Note: the PDK is modified. The flow below ran on ASAP7 with modified .lib files, in which the cells' delays, pin capacitances and power were randomly rescaled. The results are therefore not those of the original ASAP7. The other PDK files (.lef, .gds, wire RC) are unchanged.

### src/rtl/pixel_writer.sv
// Pixel stream sink: clips pixels to the framebuffer and computes byte addresses.
// In-bounds pixels are buffered in a FIFO and drained as 32-bit write requests.
module pixel_writer #(
  parameter int FIFO_DEPTH = 16,
  parameter int CNT_W      = 16
) (
  input  logic             clk,
  input  logic             rst,
  input  logic [31:0]      fb_base,
  input  logic [31:0]      fb_width,
  input  logic [31:0]      fb_height,
  input  logic             pixel_valid,
  input  logic [31:0]      pixel_x,
  input  logic [31:0]      pixel_y,
  input  logic [31:0]      pixel_color,
  output logic             pixel_ready,
  output logic             mem_wr_valid,
  input  logic             mem_wr_ready,
  output logic [31:0]      mem_wr_addr,
  output logic [31:0]      mem_wr_data,
  input  logic             clear_flags,
  output logic             overflow,
  output logic [CNT_W-1:0] drop_count,
  output logic             idle
);

  localparam int AW = $clog2(FIFO_DEPTH);

  logic [31:0]      addr_mem_q [FIFO_DEPTH];
  logic [31:0]      data_mem_q [FIFO_DEPTH];
  logic [AW:0]      wr_ptr_q, wr_ptr_d;
  logic [AW:0]      rd_ptr_q, rd_ptr_d;
  logic             overflow_q, overflow_d;
  logic [CNT_W-1:0] drop_cnt_q, drop_cnt_d;

  logic             full_s, empty_s, in_bounds_s;
  logic             accept_s, push_s, drop_s, pop_s;
  logic [31:0]      lin_idx_s, pix_addr_s;

  // Extra wrap bit distinguishes full from empty when the index bits match.
  assign full_s  = (wr_ptr_q[AW] != rd_ptr_q[AW]) &&
                   (wr_ptr_q[AW-1:0] == rd_ptr_q[AW-1:0]);
  assign empty_s = (wr_ptr_q == rd_ptr_q);

  assign in_bounds_s = (pixel_x < fb_width) && (pixel_y < fb_height);
  assign accept_s    = pixel_valid && !full_s;
  assign push_s      = accept_s && in_bounds_s;
  assign drop_s      = accept_s && !in_bounds_s;
  assign pop_s       = !empty_s && mem_wr_ready;

  // Row-major address, truncated to 32 bits so it wraps silently.
  assign lin_idx_s  = (pixel_y * fb_width) + pixel_x;
  assign pix_addr_s = fb_base + {lin_idx_s[29:0], 2'b00};

  // Next-state for pointers and status flags; clear_flags wins over set/increment.
  always_comb begin
    wr_ptr_d   = wr_ptr_q;
    rd_ptr_d   = rd_ptr_q;
    overflow_d = overflow_q;
    drop_cnt_d = drop_cnt_q;
    if (push_s) begin
      wr_ptr_d = wr_ptr_q + (AW+1)'(1);
    end else begin
      wr_ptr_d = wr_ptr_q;
    end
    if (pop_s) begin
      rd_ptr_d = rd_ptr_q + (AW+1)'(1);
    end else begin
      rd_ptr_d = rd_ptr_q;
    end
    if (clear_flags) begin
      overflow_d = 1'b0;
      drop_cnt_d = {CNT_W{1'b0}};
    end else begin
      if (pixel_valid && full_s) begin
        overflow_d = 1'b1;
      end else begin
        overflow_d = overflow_q;
      end
      if (drop_s && (drop_cnt_q != {CNT_W{1'b1}})) begin
        drop_cnt_d = drop_cnt_q + CNT_W'(1);
      end else begin
        drop_cnt_d = drop_cnt_q;
      end
    end
  end

  // Pointer and flag registers.
  always_ff @(posedge clk) begin
    if (rst) begin
      wr_ptr_q   <= {(AW+1){1'b0}};
      rd_ptr_q   <= {(AW+1){1'b0}};
      overflow_q <= 1'b0;
      drop_cnt_q <= {CNT_W{1'b0}};
    end else begin
      wr_ptr_q   <= wr_ptr_d;
      rd_ptr_q   <= rd_ptr_d;
      overflow_q <= overflow_d;
      drop_cnt_q <= drop_cnt_d;
    end
  end

  // FIFO storage; cleared on reset so the idle head reads as zero.
  always_ff @(posedge clk) begin
    if (rst) begin
      for (int i = 0; i < FIFO_DEPTH; i++) begin
        addr_mem_q[i] <= 32'h0000_0000;
        data_mem_q[i] <= 32'h0000_0000;
      end
    end else if (push_s) begin
      addr_mem_q[wr_ptr_q[AW-1:0]] <= pix_addr_s;
      data_mem_q[wr_ptr_q[AW-1:0]] <= pixel_color;
    end else begin
      addr_mem_q[wr_ptr_q[AW-1:0]] <= addr_mem_q[wr_ptr_q[AW-1:0]];
      data_mem_q[wr_ptr_q[AW-1:0]] <= data_mem_q[wr_ptr_q[AW-1:0]];
    end
  end

  assign pixel_ready  = !full_s;
  assign mem_wr_valid = !empty_s;
  assign mem_wr_addr  = addr_mem_q[rd_ptr_q[AW-1:0]];
  assign mem_wr_data  = data_mem_q[rd_ptr_q[AW-1:0]];
  assign overflow     = overflow_q;
  assign drop_count   = drop_cnt_q;
  assign idle         = empty_s && !pixel_valid;

endmodule

### config.mk
export PLATFORM = asap7
export DESIGN_NAME = pixel_writer
export DESIGN_NICKNAME = d
export VERILOG_FILES = /design/src/rtl/pixel_writer.sv
export SDC_FILE = /design/constraint.sdc
export NUM_CORES = 2
export LEC_CHECK = 0
export BUFFER_PORTS_ARGS = -buffer_cell BUFx2_ASAP7_75t_R
export CORE_ASPECT_RATIO = 0.5
export CORE_UTILIZATION = 40
export CORNER = TC
export CTS_CLUSTER_SIZE = 28
export DETAILED_ROUTE_END_ITERATION = 8
export SETUP_SLACK_MARGIN = 10.0
export SYNTH_ARGS = -nofsm -noshare
export SYNTH_HDL_FRONTEND = slang
export SYNTH_SLANG_ARGS = --single-unit
export TC_NLDM_LIB_FILES = /design/modified/asap7sc7p5t_AO_RVT_TT_nldm_211120.lib /design/modified/asap7sc7p5t_INVBUF_RVT_TT_nldm_220122.lib /design/modified/asap7sc7p5t_OA_RVT_TT_nldm_211120.lib /design/modified/asap7sc7p5t_SIMPLE_RVT_TT_nldm_211120.lib /design/modified/asap7sc7p5t_SEQ_RVT_TT_nldm_220123.lib
### constraint.sdc
# times in ps, capacitances in fF
create_clock -name clk -period 2450 [get_ports clk]
set_clock_uncertainty 20 [all_clocks]
set_input_delay 367.5 -clock clk [delete_from_list [all_inputs] [get_ports clk]]
set_output_delay 367.5 -clock clk [all_outputs]
set_load 0.5 [all_outputs]
### asap7_excerpts/config.mk
# Excerpt of asap7/config.mk
# A value set with ?= is a default, which the design's own settings replace.
export DONT_USE_CELLS          = *x1p*_ASAP7* *xp*_ASAP7*
export DONT_USE_CELLS          += SDF* ICG*
export MIN_ROUTING_LAYER       ?= M2
export MIN_CLK_ROUTING_LAYER   ?= M4
export MAX_ROUTING_LAYER       ?= M7
### asap7_excerpts/tech.lef
# Excerpt of asap7/lef/asap7_tech_1x_201209.lef
LAYER M1
  TYPE ROUTING ;
  DIRECTION VERTICAL ;
  PITCH 0.036 ;
  WIDTH 0.018 ;
END M1
LAYER M2
  TYPE ROUTING ;
  DIRECTION HORIZONTAL ;
  WIDTH 0.018 ;
  PITCH 0.045 0.036 ;
END M2
LAYER M3
  TYPE ROUTING ;
  DIRECTION VERTICAL ;
  PITCH 0.036 ;
  WIDTH 0.018 ;
END M3
LAYER M4
  TYPE ROUTING ;
  DIRECTION HORIZONTAL ;
  PITCH 0.048 ;
  WIDTH 0.024 ;
END M4
LAYER M5
  TYPE ROUTING ;
  DIRECTION VERTICAL ;
  PITCH 0.048 ;
  WIDTH 0.024 ;
END M5
LAYER M6
  TYPE ROUTING ;
  DIRECTION HORIZONTAL ;
  PITCH 0.064 ;
  WIDTH 0.032 ;
END M6
LAYER M7
  TYPE ROUTING ;
  DIRECTION VERTICAL ;
  PITCH 0.064 ;
  WIDTH 0.032 ;
  TYPE ROUTING ;
  DIRECTION VERTICAL ;
END M7
# Excerpt of asap7/lef/asap7sc7p5t_28_R_1x_220121a.lef
SITE asap7sc7p5t
  CLASS CORE ;
  SIZE 0.054 BY 0.270 ;
END asap7sc7p5t
### asap7_excerpts/setRC.tcl
# Excerpt of asap7/setRC.tcl
# Resistance in kohm and capacitance in fF, per um of wire. Final timing uses extracted values instead.
set_layer_rc -layer M2 -resistance 4.62311E-02 -capacitance 1.84542E-01
set_layer_rc -layer M3 -resistance 3.63251E-02 -capacitance 1.53955E-01
set_layer_rc -layer M4 -resistance 2.03083E-02 -capacitance 1.89434E-01
set_layer_rc -layer M5 -resistance 1.93005E-02 -capacitance 1.71593E-01
set_layer_rc -layer M6 -resistance 1.18619E-02 -capacitance 1.76146E-01
set_layer_rc -layer M7 -resistance 1.25311E-02 -capacitance 1.47030E-01
set_wire_rc -signal -resistance 3.23151E-02 -capacitance 1.73323E-01
set_wire_rc -clock -resistance 5.13971E-02 -capacitance 1.44549E-01
### asap7_excerpts/modified/cells.lib
/* modified .lib (not the original values) */
/* Excerpt of the modified library that the flow read. It holds, for a selection of cell families,
   the type with the most total area after synthesis. Some cells of the worst setup path after
   layout are included. Some of that path's arcs have their delay table, with only the index points
   near the path's slews and loads. Where several tables fit an arc's edges, the slowest sets its
   delay; tables that set no delay on this path are left out. The other tables are samples, cut to
   their first index points. Units and nominal conditions, the same in each file, are given once.
   Other cells, attributes and tables are omitted. */
/* /design/modified/asap7sc7p5t_AO_RVT_TT_nldm_211120.lib (modified) */
library (asap7sc7p5t_AO_RVT_TT_nldm_211120) {
  delay_model : table_lookup;
  capacitive_load_unit (1,ff);
  leakage_power_unit : "1pW";
  time_unit : "1ps";
  voltage_unit : "1V";
  nom_voltage : 0.7;
  lu_table_template (delay_template_7x7_x1) {
    variable_1 : input_net_transition;
    variable_2 : total_output_net_capacitance;
  }
  cell (AO21x1_ASAP7_75t_R) {
    area : 0.08748;
    leakage_power () {
      value : 205.053;
    }
    pin (Y) {
      direction : output;
      function : "(A1 * A2) + (B)";
      timing () {
        related_pin : "A2";
        timing_sense : positive_unate;
        timing_type : combinational;
        cell_rise (delay_template_7x7_x1) {
          index_1 ("80, 160, 320");
          index_2 ("0.72, 1.44");
          values ( \
            "27.4011, 30.4431", \
            "33.8749, 37.0202", \
            "42.09, 45.661" \
          );
        }
      }
    }
    pin (A1) {
      direction : input;
      capacitance : 0.478181;
    }
    pin (A2) {
      direction : input;
      capacitance : 0.490217;
    }
    pin (B) {
      direction : input;
      capacitance : 0.490834;
    }
  }
}
/* /design/modified/asap7sc7p5t_INVBUF_RVT_TT_nldm_220122.lib (modified) */
library (asap7sc7p5t_INVBUF_RVT_TT_nldm_211120) {
  lu_table_template (delay_template_7x7_x1) {
    variable_1 : input_net_transition;
    variable_2 : total_output_net_capacitance;
  }
  cell (BUFx2_ASAP7_75t_R) {
    area : 0.0729;
    leakage_power () {
      value : 225.103;
    }
    pin (Y) {
      direction : output;
      function : "A";
      timing () {
        related_pin : "A";
        timing_sense : positive_unate;
        timing_type : combinational;
        cell_rise (delay_template_7x7_x1) {
          index_1 ("5, 10, 20");
          index_2 ("23.04, 46.08");
          values ( \
            "89.0204, 155.601", \
            "91.5686, 158.157", \
            "96.2387, 162.828" \
          );
        }
      }
    }
    pin (A) {
      direction : input;
      capacitance : 0.480851;
    }
  }
  cell (INVx1_ASAP7_75t_R) {
    area : 0.04374;
    leakage_power () {
      value : 120.735;
    }
    pin (Y) {
      direction : output;
      function : "!A";
      timing () {
        related_pin : "A";
        timing_sense : negative_unate;
        timing_type : combinational;
        cell_rise (delay_template_7x7_x1) {
          index_1 ("10, 20, 40");
          index_2 ("0.72, 1.44, 2.88");
          values ( \
            "10.1783, 13.5906, 20.2561", \
            "13.564, 17.8643, 24.7626", \
            "18.3572, 24.2174, 33.0362" \
          );
        }
      }
    }
    pin (A) {
      direction : input;
      capacitance : 0.51454;
    }
  }
}
/* /design/modified/asap7sc7p5t_OA_RVT_TT_nldm_211120.lib (modified) */
library (asap7sc7p5t_OA_RVT_TT_nldm_211120) {
  lu_table_template (delay_template_7x7_x1) {
    variable_1 : input_net_transition;
    variable_2 : total_output_net_capacitance;
  }
  power_lut_template (power_template_7x7_x1) {
    variable_1 : input_transition_time;
    variable_2 : total_output_net_capacitance;
  }
  cell (OAI21x1_ASAP7_75t_R) {
    area : 0.11664;
    leakage_power () {
      value : 200.322;
    }
    pin (Y) {
      direction : output;
      function : "(!A1 * !A2) + (!B)";
      timing () {
        related_pin : "A1";
        timing_sense : negative_unate;
        timing_type : combinational;
        cell_rise (delay_template_7x7_x1) {
          index_1 ("5, 10");
          index_2 ("0.72, 1.44, 2.88");
          values ( \
            "10.125, 12.9178, 18.4605", \
            "11.6116, 14.4325, 20.0101" \
          );
        }
      }
      internal_power () {
        related_pin : "B";
        when : "(!A1 * A2)";
        rise_power (power_template_7x7_x1) {
          index_1 ("5, 10");
          index_2 ("0.72, 1.44");
          values ( \
            "0.316215, 0.319611", \
            "0.307004, 0.313155" \
          );
        }
      }
    }
    pin (A1) {
      direction : input;
      capacitance : 0.94554;
    }
    pin (A2) {
      direction : input;
      capacitance : 0.809622;
    }
    pin (B) {
      direction : input;
      capacitance : 1.06309;
    }
  }
}
/* /design/modified/asap7sc7p5t_SIMPLE_RVT_TT_nldm_211120.lib (modified) */
library (asap7sc7p5t_SIMPLE_RVT_TT_nldm_211120) {
  lu_table_template (delay_template_7x7_x1) {
    variable_1 : input_net_transition;
    variable_2 : total_output_net_capacitance;
  }
  power_lut_template (power_template_7x7_x1) {
    variable_1 : input_transition_time;
    variable_2 : total_output_net_capacitance;
  }
  cell (AND2x2_ASAP7_75t_R) {
    area : 0.08748;
    leakage_power () {
      value : 375.963;
    }
    pin (Y) {
      direction : output;
      function : "(A * B)";
      timing () {
        related_pin : "B";
        timing_sense : positive_unate;
        timing_type : combinational;
        cell_fall (delay_template_7x7_x1) {
          index_1 ("10, 20");
          index_2 ("1.44, 2.88");
          values ( \
            "19.0421, 21.9047", \
            "22.4227, 25.2668" \
          );
        }
      }
    }
    pin (A) {
      direction : input;
      capacitance : 0.44466;
    }
    pin (B) {
      direction : input;
      capacitance : 0.484216;
    }
  }
  cell (FAx1_ASAP7_75t_R) {
    area : 0.20412;
    leakage_power () {
      value : 320.405;
    }
    pin (CON) {
      direction : output;
      function : "(!A * !B) + (!A * !CI) + (!B * !CI)";
      internal_power () {
        related_pin : "CI";
        when : "(!A * B)";
        rise_power (power_template_7x7_x1) {
          index_1 ("5, 10");
          index_2 ("0.72, 1.44");
          values ( \
            "0.195913, 0.196674", \
            "0.194527, 0.195197" \
          );
        }
      }
    }
    pin (SN) {
      direction : output;
      function : "(A * B * !CI) + (A * !B * CI) + (!A * B * CI) + (!A * !B * !CI)";
      timing () {
        related_pin : "B";
        timing_sense : positive_unate;
        timing_type : combinational;
        when : "(!A * CI)";
        cell_fall (delay_template_7x7_x1) {
          index_1 ("20, 40, 80, 160, 320");
          index_2 ("0.72, 1.44, 2.88");
          values ( \
            "49.7931, 66.6756, 99.2915", \
            "57.3091, 73.947, 106.582", \
            "70.453, 88.9164, 122.974", \
            "88.5342, 110.582, 149.857", \
            "113.498, 140.728, 188.395" \
          );
        }
      }
      timing () {
        related_pin : "B";
        timing_sense : non_unate;
        timing_type : combinational;
        cell_fall (delay_template_7x7_x1) {
          index_1 ("10, 20, 40, 80, 160, 320");
          index_2 ("0.72, 1.44, 2.88, 5.76");
          values ( \
            "46.2139, 62.8509, 95.576, 160.411", \
            "49.7931, 66.6756, 99.2915, 164.311", \
            "57.3091, 73.947, 106.582, 171.361", \
            "70.453, 88.9164, 122.974, 187.527", \
            "88.5342, 110.582, 149.857, 218.825", \
            "113.498, 140.728, 188.395, 270.401" \
          );
        }
      }
    }
    pin (A) {
      direction : input;
      capacitance : 1.84523;
    }
    pin (B) {
      direction : input;
      capacitance : 2.01668;
    }
    pin (CI) {
      direction : input;
      capacitance : 1.5094;
    }
  }
  cell (NAND2x1_ASAP7_75t_R) {
    area : 0.08748;
    leakage_power () {
      value : 236.3;
    }
    pin (Y) {
      direction : output;
      function : "(!A) + (!B)";
      timing () {
        related_pin : "A";
        timing_sense : negative_unate;
        timing_type : combinational;
        cell_rise (delay_template_7x7_x1) {
          index_1 ("5, 10, 20");
          index_2 ("0.72, 1.44, 2.88");
          values ( \
            "10.5846, 13.6081, 19.5053", \
            "12.3343, 15.4571, 21.3345", \
            "16.0657, 19.1296, 25.0799" \
          );
        }
      }
    }
    pin (A) {
      direction : input;
      capacitance : 0.782245;
    }
    pin (B) {
      direction : input;
      capacitance : 0.782361;
    }
  }
  cell (NOR2x1_ASAP7_75t_R) {
    area : 0.08748;
    leakage_power () {
      value : 162.484;
    }
    pin (Y) {
      direction : output;
      function : "(!A * !B)";
      timing () {
        related_pin : "A";
        timing_sense : negative_unate;
        timing_type : combinational;
        cell_rise (delay_template_7x7_x1) {
          index_1 ("5, 10");
          index_2 ("0.72, 1.44, 2.88");
          values ( \
            "13.8642, 18.0554, 26.312", \
            "16.1104, 20.3346, 28.6341" \
          );
        }
      }
    }
    pin (A) {
      direction : input;
      capacitance : 0.951292;
    }
    pin (B) {
      direction : input;
      capacitance : 0.966321;
    }
  }
  cell (OR3x1_ASAP7_75t_R) {
    area : 0.08748;
    leakage_power () {
      value : 157.071;
    }
    pin (Y) {
      direction : output;
      function : "(A) + (B) + (C)";
      timing () {
        related_pin : "A";
        timing_sense : positive_unate;
        timing_type : combinational;
        cell_rise (delay_template_7x7_x1) {
          index_1 ("5, 10, 20");
          index_2 ("0.72, 1.44, 2.88");
          values ( \
            "19.824, 24.3838, 33.0492", \
            "22.3208, 26.872, 35.5511", \
            "26.6045, 31.1668, 39.8554" \
          );
        }
      }
    }
    pin (A) {
      direction : input;
      capacitance : 0.508698;
    }
    pin (B) {
      direction : input;
      capacitance : 0.475633;
    }
    pin (C) {
      direction : input;
      capacitance : 0.475879;
    }
  }
  cell (XNOR2x2_ASAP7_75t_R) {
    area : 0.16038;
    leakage_power () {
      value : 411.574;
    }
    pin (Y) {
      direction : output;
      function : "(A * B) + (!A * !B)";
      timing () {
        related_pin : "A";
        timing_sense : negative_unate;
        timing_type : combinational;
        when : "!B";
        cell_rise (delay_template_7x7_x1) {
          index_1 ("10, 20");
          index_2 ("1.44, 2.88, 5.76");
          values ( \
            "37.2395, 41.3098, 48.7153", \
            "40.3561, 44.4221, 51.8166" \
          );
        }
      }
    }
    pin (A) {
      direction : input;
      capacitance : 0.739218;
    }
    pin (B) {
      direction : input;
      capacitance : 0.714664;
    }
  }
}
/* /design/modified/asap7sc7p5t_SEQ_RVT_TT_nldm_220123.lib (modified) */
library (asap7sc7p5t_SEQ_RVT_TT_nldm_220123) {
  lu_table_template (delay_template_7x7) {
    variable_1 : input_net_transition;
    variable_2 : total_output_net_capacitance;
  }
  power_lut_template (passive_power_template_7x1) {
    variable_1 : input_transition_time;
  }
  cell (DFFHQNx1_ASAP7_75t_R) {
    area : 0.2916;
    leakage_power () {
      value : 523.8;
    }
    pin (QN) {
      direction : output;
      function : "IQN";
      timing () {
        related_pin : "CLK";
        timing_sense : non_unate;
        timing_type : rising_edge;
        cell_rise (delay_template_7x7) {
          index_1 ("5, 10, 20");
          index_2 ("0.72, 1.44, 2.88");
          values ( \
            "61.889, 68.3212, 78.7973", \
            "64.1669, 70.6064, 81.0847", \
            "68.4679, 74.9092, 85.3863" \
          );
        }
      }
    }
    pin (CLK) {
      direction : input;
      capacitance : 0.484231;
      internal_power () {
        when : "(!D * !QN)";
        fall_power (passive_power_template_7x1) {
          index_1 ("5, 10, 20");
          values ( \
            "0.367256, 0.365059, 0.361284" \
          );
        }
      }
    }
    pin (D) {
      direction : input;
      capacitance : 0.569998;
    }
    ff (IQN,IQNN) {
      clocked_on : "CLK";
      next_state : "!D";
    }
  }
}
# results with the modified .lib
* Yosys cells after proc, flatten, opt, wreduce, memory -nomap -nowiden
Memories as Yosys holds them, arrays and structs flattened. A register that Yosys moved wholly into a read port is not among the register bits. Cells that the tools add are included.
Cells by class: mux-type cells 20, equal/unequal tests 5, reductions and logical operators 17, $mul 1, $add $sub $neg 5, bitwise operators 2, order comparisons 2
Operators with widths (number):
- 2-to-1 mux 32 bit | 4
- < comparator 32 bit | 2
- OR reduction 32 bit | 2
- adder 32 bit | 1
- multiplier 32 x 32 -> 30 bit | 1
- adder 30 bit | 1
- 2-to-1 mux 4 bit | 6
- adder 16 x 1 -> 16 bit (second input constant) | 1
- != test 16 bit (second input constant) | 1
- adder 5 x 1 -> 5 bit (second input constant) | 2
- 2-to-1 mux 1 bit | 10
- logical AND 1 bit | 9
- equality test 5 bit | 1
- equality test 4 bit | 1
- zero test 1 bit | 4
- bitwise OR 1 bit | 2
- AND reduction 2 bit | 1
- OR reduction 2 bit | 1
- != test 0 bit | 1
- != test 1 bit | 1
Storage, ports and cells: memories 2, output and inout bits 84, input port bits 197, bits in registers 27, memory bits (writable) 1024
Memories:
- addr_mem_q | words 16, bits a word 32, rd ports 1, clocked after Yosys merged registers in 1, wr ports 16, RTL line 29 | logic [31:0] addr_mem_q [FIFO_DEPTH];
- data_mem_q | words 16, bits a word 32, rd ports 1, clocked after Yosys merged registers in 1, wr ports 16, RTL line 30 | logic [31:0] data_mem_q [FIFO_DEPTH];

* Logic depth before layout (Yosys ltp)
depth after elaboration 12, mapped depth 41, gate-level depth less buffers 35

* Worst setup path before layout
OpenSTA, ideal clock, no wires.
path type input -> register, from in pixel_y[1], to mem addr_mem_q[12][31], arrival time 1909.0 ps, stages 37, setup slack 494.7 ps, required time 2403.7 ps, path buffers 8, setup time 26.3 ps, cells stage by stage BUFx6f BUFx2 BUFx2 BUFx2 BUFx2 AND2x2 MAJx2 FAx1 INVx1 FAx1 FAx1 FAx1 XOR2x2 FAx1 INVx1 FAx1 XOR2x2 AND4x1 INVx1 AO21x1 BUFx3 AO21x1 BUFx3 AO21x1 AO21x1 AND2x2 MAJx2 FAx1 XNOR2x2 XNOR2x2 XNOR2x2 XNOR2x2 XNOR2x2 XNOR2x2 XNOR2x1 BUFx6f OA21x2
RTL lines:
- start: declaration | RTL line 14 | input logic [31:0] pixel_y,
- end: declaration | RTL line 29

* The excerpt's cells in the synthesized netlist
Instances and area:
- DFFHQNx1 | number 1055, total area 307.638 um^2
- OAI21x1 | number 736, total area 85.847 um^2
- FAx1 | number 373, total area 76.137 um^2
- AO21x1 | number 612, total area 53.538 um^2
- BUFx2 | number 722, total area 52.634 um^2
- INVx1 | number 1160, total area 50.738 um^2
- OR3x1 | number 530, total area 46.364 um^2
- NAND2x1 | number 527, total area 46.102 um^2
- AND2x2 | number 510, total area 44.615 um^2
- XNOR2x2 | number 200, total area 32.076 um^2
- NOR2x1 | number 125, total area 10.935 um^2
- other types (35) | number 1834, total area 205.214 um^2
- all cells | number 8384, total area 1011.837 um^2

* Cell delays on the worst setup path of the routed design
Loads are pin plus wire capacitance. Wire resistance can move a delay away from a plain table lookup.
Start of the path: path type input -> register, input arrival 367.5 ps
Arc by arc:
- BUFx2 | arc A->Y, edge in and out rise->rise, wire delay to the input 0.2 ps, slew at the input 0.6 ps, load capacitance 25.55 fF, arc delay 87.0 ps
- AND2x2 | arc B->Y, edge in and out rise->rise, wire delay to the input 13.3 ps, slew at the input 187.3 ps, load capacitance 1.93 fF, arc delay 44.1 ps
- FAx1 | arc A->SN, edge in and out rise->fall, wire delay to the input 0.1 ps, slew at the input 17.1 ps, load capacitance 0.67 fF, arc delay 48.7 ps
- INVx1 | arc A->Y, edge in and out fall->rise, wire delay to the input 0.1 ps, slew at the input 30.4 ps, load capacitance 2.08 fF, arc delay 24.6 ps
- FAx1 | arc B->SN, edge in and out rise->fall, wire delay to the input 0.1 ps, slew at the input 30.3 ps, load capacitance 0.57 fF, arc delay 50.2 ps
- INVx1 | arc A->Y, edge in and out fall->rise, wire delay to the input 0.0 ps, slew at the input 29.9 ps, load capacitance 2.08 fF, arc delay 24.5 ps
- FAx1 | arc B->SN, edge in and out rise->fall, wire delay to the input 0.1 ps, slew at the input 30.2 ps, load capacitance 2.28 fF, arc delay 88.9 ps
- FAx1 | arc B->SN, edge in and out fall->fall, wire delay to the input 0.2 ps, slew at the input 86.0 ps, load capacitance 1.97 fF, arc delay 102.9 ps
- FAx1 | arc A->SN, edge in and out fall->fall, wire delay to the input 0.1 ps, slew at the input 77.7 ps, load capacitance 2.24 fF, arc delay 102.5 ps
- XOR2x2 | arc A->Y, edge in and out fall->rise, wire delay to the input 0.3 ps, slew at the input 86.7 ps, load capacitance 2.08 fF, arc delay 64.2 ps
- FAx1 | arc A->SN, edge in and out rise->fall, wire delay to the input 0.3 ps, slew at the input 20.8 ps, load capacitance 0.61 fF, arc delay 48.7 ps
- INVx1 | arc A->Y, edge in and out fall->rise, wire delay to the input 0.0 ps, slew at the input 30.0 ps, load capacitance 2.06 fF, arc delay 24.4 ps
- (+8 left out)
- AND2x2 | arc B->Y, edge in and out fall->fall, wire delay to the input 0.1 ps, slew at the input 11.7 ps, load capacitance 1.02 fF, arc delay 18.8 ps
- MAJx2 | arc C->Y, edge in and out fall->fall, wire delay to the input 0.1 ps, slew at the input 7.9 ps, load capacitance 1.87 fF, arc delay 35.2 ps
- FAx1 | arc A->CON, edge in and out fall->rise, wire delay to the input 0.1 ps, slew at the input 18.8 ps, load capacitance 0.76 fF, arc delay 28.9 ps
- XNOR2x2 | arc B->Y, edge in and out rise->fall, wire delay to the input 0.0 ps, slew at the input 53.8 ps, load capacitance 0.80 fF, arc delay 52.3 ps
- XNOR2x2 | arc A->Y, edge in and out fall->fall, wire delay to the input 0.1 ps, slew at the input 12.6 ps, load capacitance 0.76 fF, arc delay 33.4 ps
- XNOR2x2 | arc B->Y, edge in and out fall->rise, wire delay to the input 0.1 ps, slew at the input 11.7 ps, load capacitance 0.74 fF, arc delay 35.2 ps
- XNOR2x2 | arc B->Y, edge in and out rise->fall, wire delay to the input 0.1 ps, slew at the input 11.6 ps, load capacitance 0.77 fF, arc delay 42.3 ps
- XNOR2x2 | arc A->Y, edge in and out fall->rise, wire delay to the input 0.1 ps, slew at the input 11.7 ps, load capacitance 0.77 fF, arc delay 35.9 ps
- XNOR2x2 | arc B->Y, edge in and out rise->fall, wire delay to the input 0.1 ps, slew at the input 11.7 ps, load capacitance 1.49 fF, arc delay 44.4 ps
- XNOR2x1 | arc B->Y, edge in and out fall->rise, wire delay to the input 0.2 ps, slew at the input 14.9 ps, load capacitance 14.97 fF, arc delay 76.2 ps
- AO21x1 | arc A2->Y, edge in and out rise->rise, wire delay to the input 14.7 ps, slew at the input 184.4 ps, load capacitance 0.58 fF, arc delay 34.5 ps
- AND2x2 | arc B->Y, edge in and out rise->rise, wire delay to the input 0.0 ps, slew at the input 12.4 ps, load capacitance 0.67 fF, arc delay 18.2 ps
End of the path: arrival time 1962.2 ps, required time 2548.5 ps, setup slack 586.2 ps

# results with the modified .lib
==> results.py <==
metrics = {
    "run_status": {
        "outcome": "finished, final reports clean",
    },
    "timing": {
        "max_freq_ghz": 0.5365,
        "rsz0062_at_grt": "no",
        "finalWorstSetupSlack_ps": 586.2,
        "finalHoldViolCount": 0,
        "fin_crit_sh_pct": 76.07,
        "slew_viol_final": 0,
        "tns_ps": 0,
        "finalSetupViolations": 0,
        "worst_slew_pin_slew_ps": 301.5,
        "fin_crit_ps": 1864,
        "slew_headroom_pct": 5.788,
    },
    "synth": {
        "avgSynthCellArea_um2": 0.1207,
        "synth_seq_cells": 1055,
        "synth_area_um2": 1012,
        "synth_comb_area_leader": "compound AO/OA/AOI/OAI gates",
        "syn_nets": 8954,
        "ys_async_sr_fraction_pct": 0,
        "synth_fa_ha_area_share_pct": 8.549,
        "ys_warn_count": 1,
        "synthCells": 8384,
        "yosys.area_share.xor_xnor_pct": 4.842,
        "synth_compound_area_share_pct": 27.10,
        "yosys.area_share.simple_pct": 18.12,
        "seq_area_frac_synth_pct": 30.40,
        "synth_top_cell_area_share_pct": 30.40,
        "ys.flop_type": "DFFHQNx1",
        "yosys.area.top_type": "DFFHQNx1",
        "ys_types": 46,
        "ys_top_cells_by_area": "DFFHQNx1 (30%), OAI21x1 (8.5%), FAx1 (7.5%)",
    },
    "die": {
        "core_um2": 2514,
        "start_util_pct": 40.26,
        "die-area_um2": 2747,
        "die_w_um": 73.13,
        "num_io_pins": 281,
        "rows": 131,
        "die_y_um": 37.56,
    },
    "placement": {
        "place_ws_ps": 447.6,
        "dp.final_hpwl_um": 15750,
        "place_congestion": 0.5785,
        "numPlacedInstances": 8369,
        "port_buffers": 280,
    },
    "global_route": {
        "grt_pass1_wl_um": 37190,
        "grt_start_max_net_pins": 114,
        "globalRouteOverflowTotal": 0,
        "track_usage_pct": 10.78,
        "first_global_vias": 62360,
    },
    "cts": {
        "h-tree-depth": 2,
        "cts_tree": "done",
        "cts_num_sinks": 1055,
        "post-cts-setup-buffers": 0,
        "cts.path.max_buffers": 3,
        "cts_resized": 0,
        "hold_buffers": 0,
        "clk_pin_slew_ps": 22,
        "clock_latency_ps": 142,
        "numCtsBuffers": 61,
        "root_buffer": "BUFx16f",
    },
    "setup_path": {
        "crit_required_ps": 2548,
        "worstSetupStartpointType": "primary input",
        "critPathBufInv": 5,
        "end_kind": "flop",
        "cpLargestDelayFamily": "adder cells",
        "path_max_fanout": 34,
        "crit_arrival_ps": 1962,
        "cpMostUsedCell": "FAx1",
        "max_stage_delay_ps": 143,
        "cp_slowest_cell": "FAx1",
        "crit_type": "primary input to flop",
    },
    "route": {
        "ant_nets": 0,
        "wl_um": 25260,
        "top_layer_used": "M7",
        "drc": 0,
        "wl_per_cell_um": 2.981,
        "firstDrtPassIters": 5,
        "vias_per_cell": 8.369,
        "vias": 70920,
        "wl_m3_um": 12270,
        "drt-m2-wl_um": 10130,
        "wl_m4_um": 2124,
        "drt_iter0_markers": 1691,
    },
    "cells_and_area": {
        "finalNonFillerCells": 8474,
        "fin_nets": 8607,
        "diodes": 0,
        "areaGrowthSynthToFinish_pct": 1.121,
        "drive_gt1_share_pct": 32.60,
        "fillCellCount": 12460,
    },
    "min_path": {
        "min_path_type": "flop to flop",
    },
    "run": {
        "max_cap_violations": 0,
    },
}
-- state kept, by name, summed over array words and instances, names as in the netlist, named ones only --
name / count
addr_mem_q: 512
data_mem_q: 512
drop_count: 16
rd_ptr_q: 5
wr_ptr_q: 5
overflow: 1
-- cells by family (layout without fill, tap and decap cells) --
group / count (synthesis) / in the layout
AO/OA/AOI/OAI: 2553 / 2553
flip-flops: 1055 / 1055
adder cells (fa/ha/maj): 452 / 452
XOR/XNOR: 305 / 305
buffers and inverters: 1938 / 1633
AND/OR/NAND/NOR: 2081 / 2081
-- cells in the final DEF (no fill, tap or decap), types with 5 or more instances in the layout --
cell type  instances
XNOR2x1            5
OR2x2            132
AND5x1             6
AO22x1            13
BUFx16f            5
AO32x1             7
AND2x2           510
AOI21x1           24
AO221x1           11
OA31x2             5
AOI211x1           5
INVx4              8
XNOR2x2          200
BUFx4             11
INVx1           1155
BUFx2            279
AOI22x1            8
AND4x1            20
INVx2             13
BUFx24            56
NOR2x1           125
OR3x1            530
AO21x1           612
MAJx2             79
INVx3             11
BUFx6f            30
NAND2x1          527
BUFx3             57
OR5x1              6
DFFHQNx1        1051
OAI22x1            9
XOR2x2           100
OA211x2          544
OR4x1             15
OAI21x1          736
FAx1             373
OA21x2           567
AND3x1           201
-- path summary, 6_finish.rpt --
kind              slack, ps                from                 end  cells after the start
setup / recovery        586         fb_width[3]  addr_mem_q[15][31]                     32
hold / removal           45  addr_mem_q[15][21]  addr_mem_q[15][21]                      1
setup reg to reg       1554         wr_ptr_q[3]   data_mem_q[2][18]                     12
hold reg to reg          45  addr_mem_q[15][21]  addr_mem_q[15][21]                      1
-- metrics by stage --
step           utilization, %  hold WS, ps  area [um2]
2_1_floorplan               -        42.70        1012
3_3_place_gp            39.51        45.19       993.2
3_5_place_dp            39.51        45.13       993.2
4_1_cts                 40.71        45.23        1023
5_1_grt                 40.71        45.93        1023
6_report                40.71        44.88        1023
-- final cells by class --
type / count / area [um2] / share of cell area, %
clock inverter: 33 / 2.741 / 0.2679
clock buffer: 72 / 27.22 / 2.660
inverter: 1161 / 51.03 / 4.987
tap: 395 / 11.52 / 1.126
multi-input combinational: 5391 / 593.0 / 57.96
timing repair buffer: 367 / 29.87 / 2.920
sequential: 1055 / 307.8 / 30.08
-- per-layer routing --
| layer | track usage, % | vias up |
|---|---|---|
| M1 | - | 25940 |
| M2 | 26.34 | 40870 |
| M3 | 22.19 | 3728 |
| M4 | 1.772 | 383 |
| M5 | 2.023 | 4 |
| M6 | 0 | 2 |
| M7 | 0 | - |
-- Yosys cell counts, types with 2 or more instances --
library cell  instances
AND3x1              201
OA31x2                5
BUFx3                 7
OAI22x1               9
NOR3x1                4
BUFx6f               46
AO32x1                7
XNOR2x2             200
XNOR2x1               5
AO21x1              612
OA22x2                4
AOI21x1              24
AO211x2               2
INVx1              1160
OR4x1                15
AND2x2              510
OR2x2               132
FAx1                373
NOR2x1              125
AND5x1                6
AOI22x1               8
OA211x2             544
OR3x2                 2
OAI21x1             736
AO22x1               13
NAND2x1             527
OA21x2              567
OR3x1               530
AO221x1              11
DFFHQNx1           1055
MAJx2                79
XOR2x2              100
OA222x2               3
OR5x1                 6
AOI211x1              5
BUFx2               722
AND4x1               20
Power is left out: the tool's default activity adds up to more than one toggle a clock period on the data nets, which glitch-free logic cannot reach.
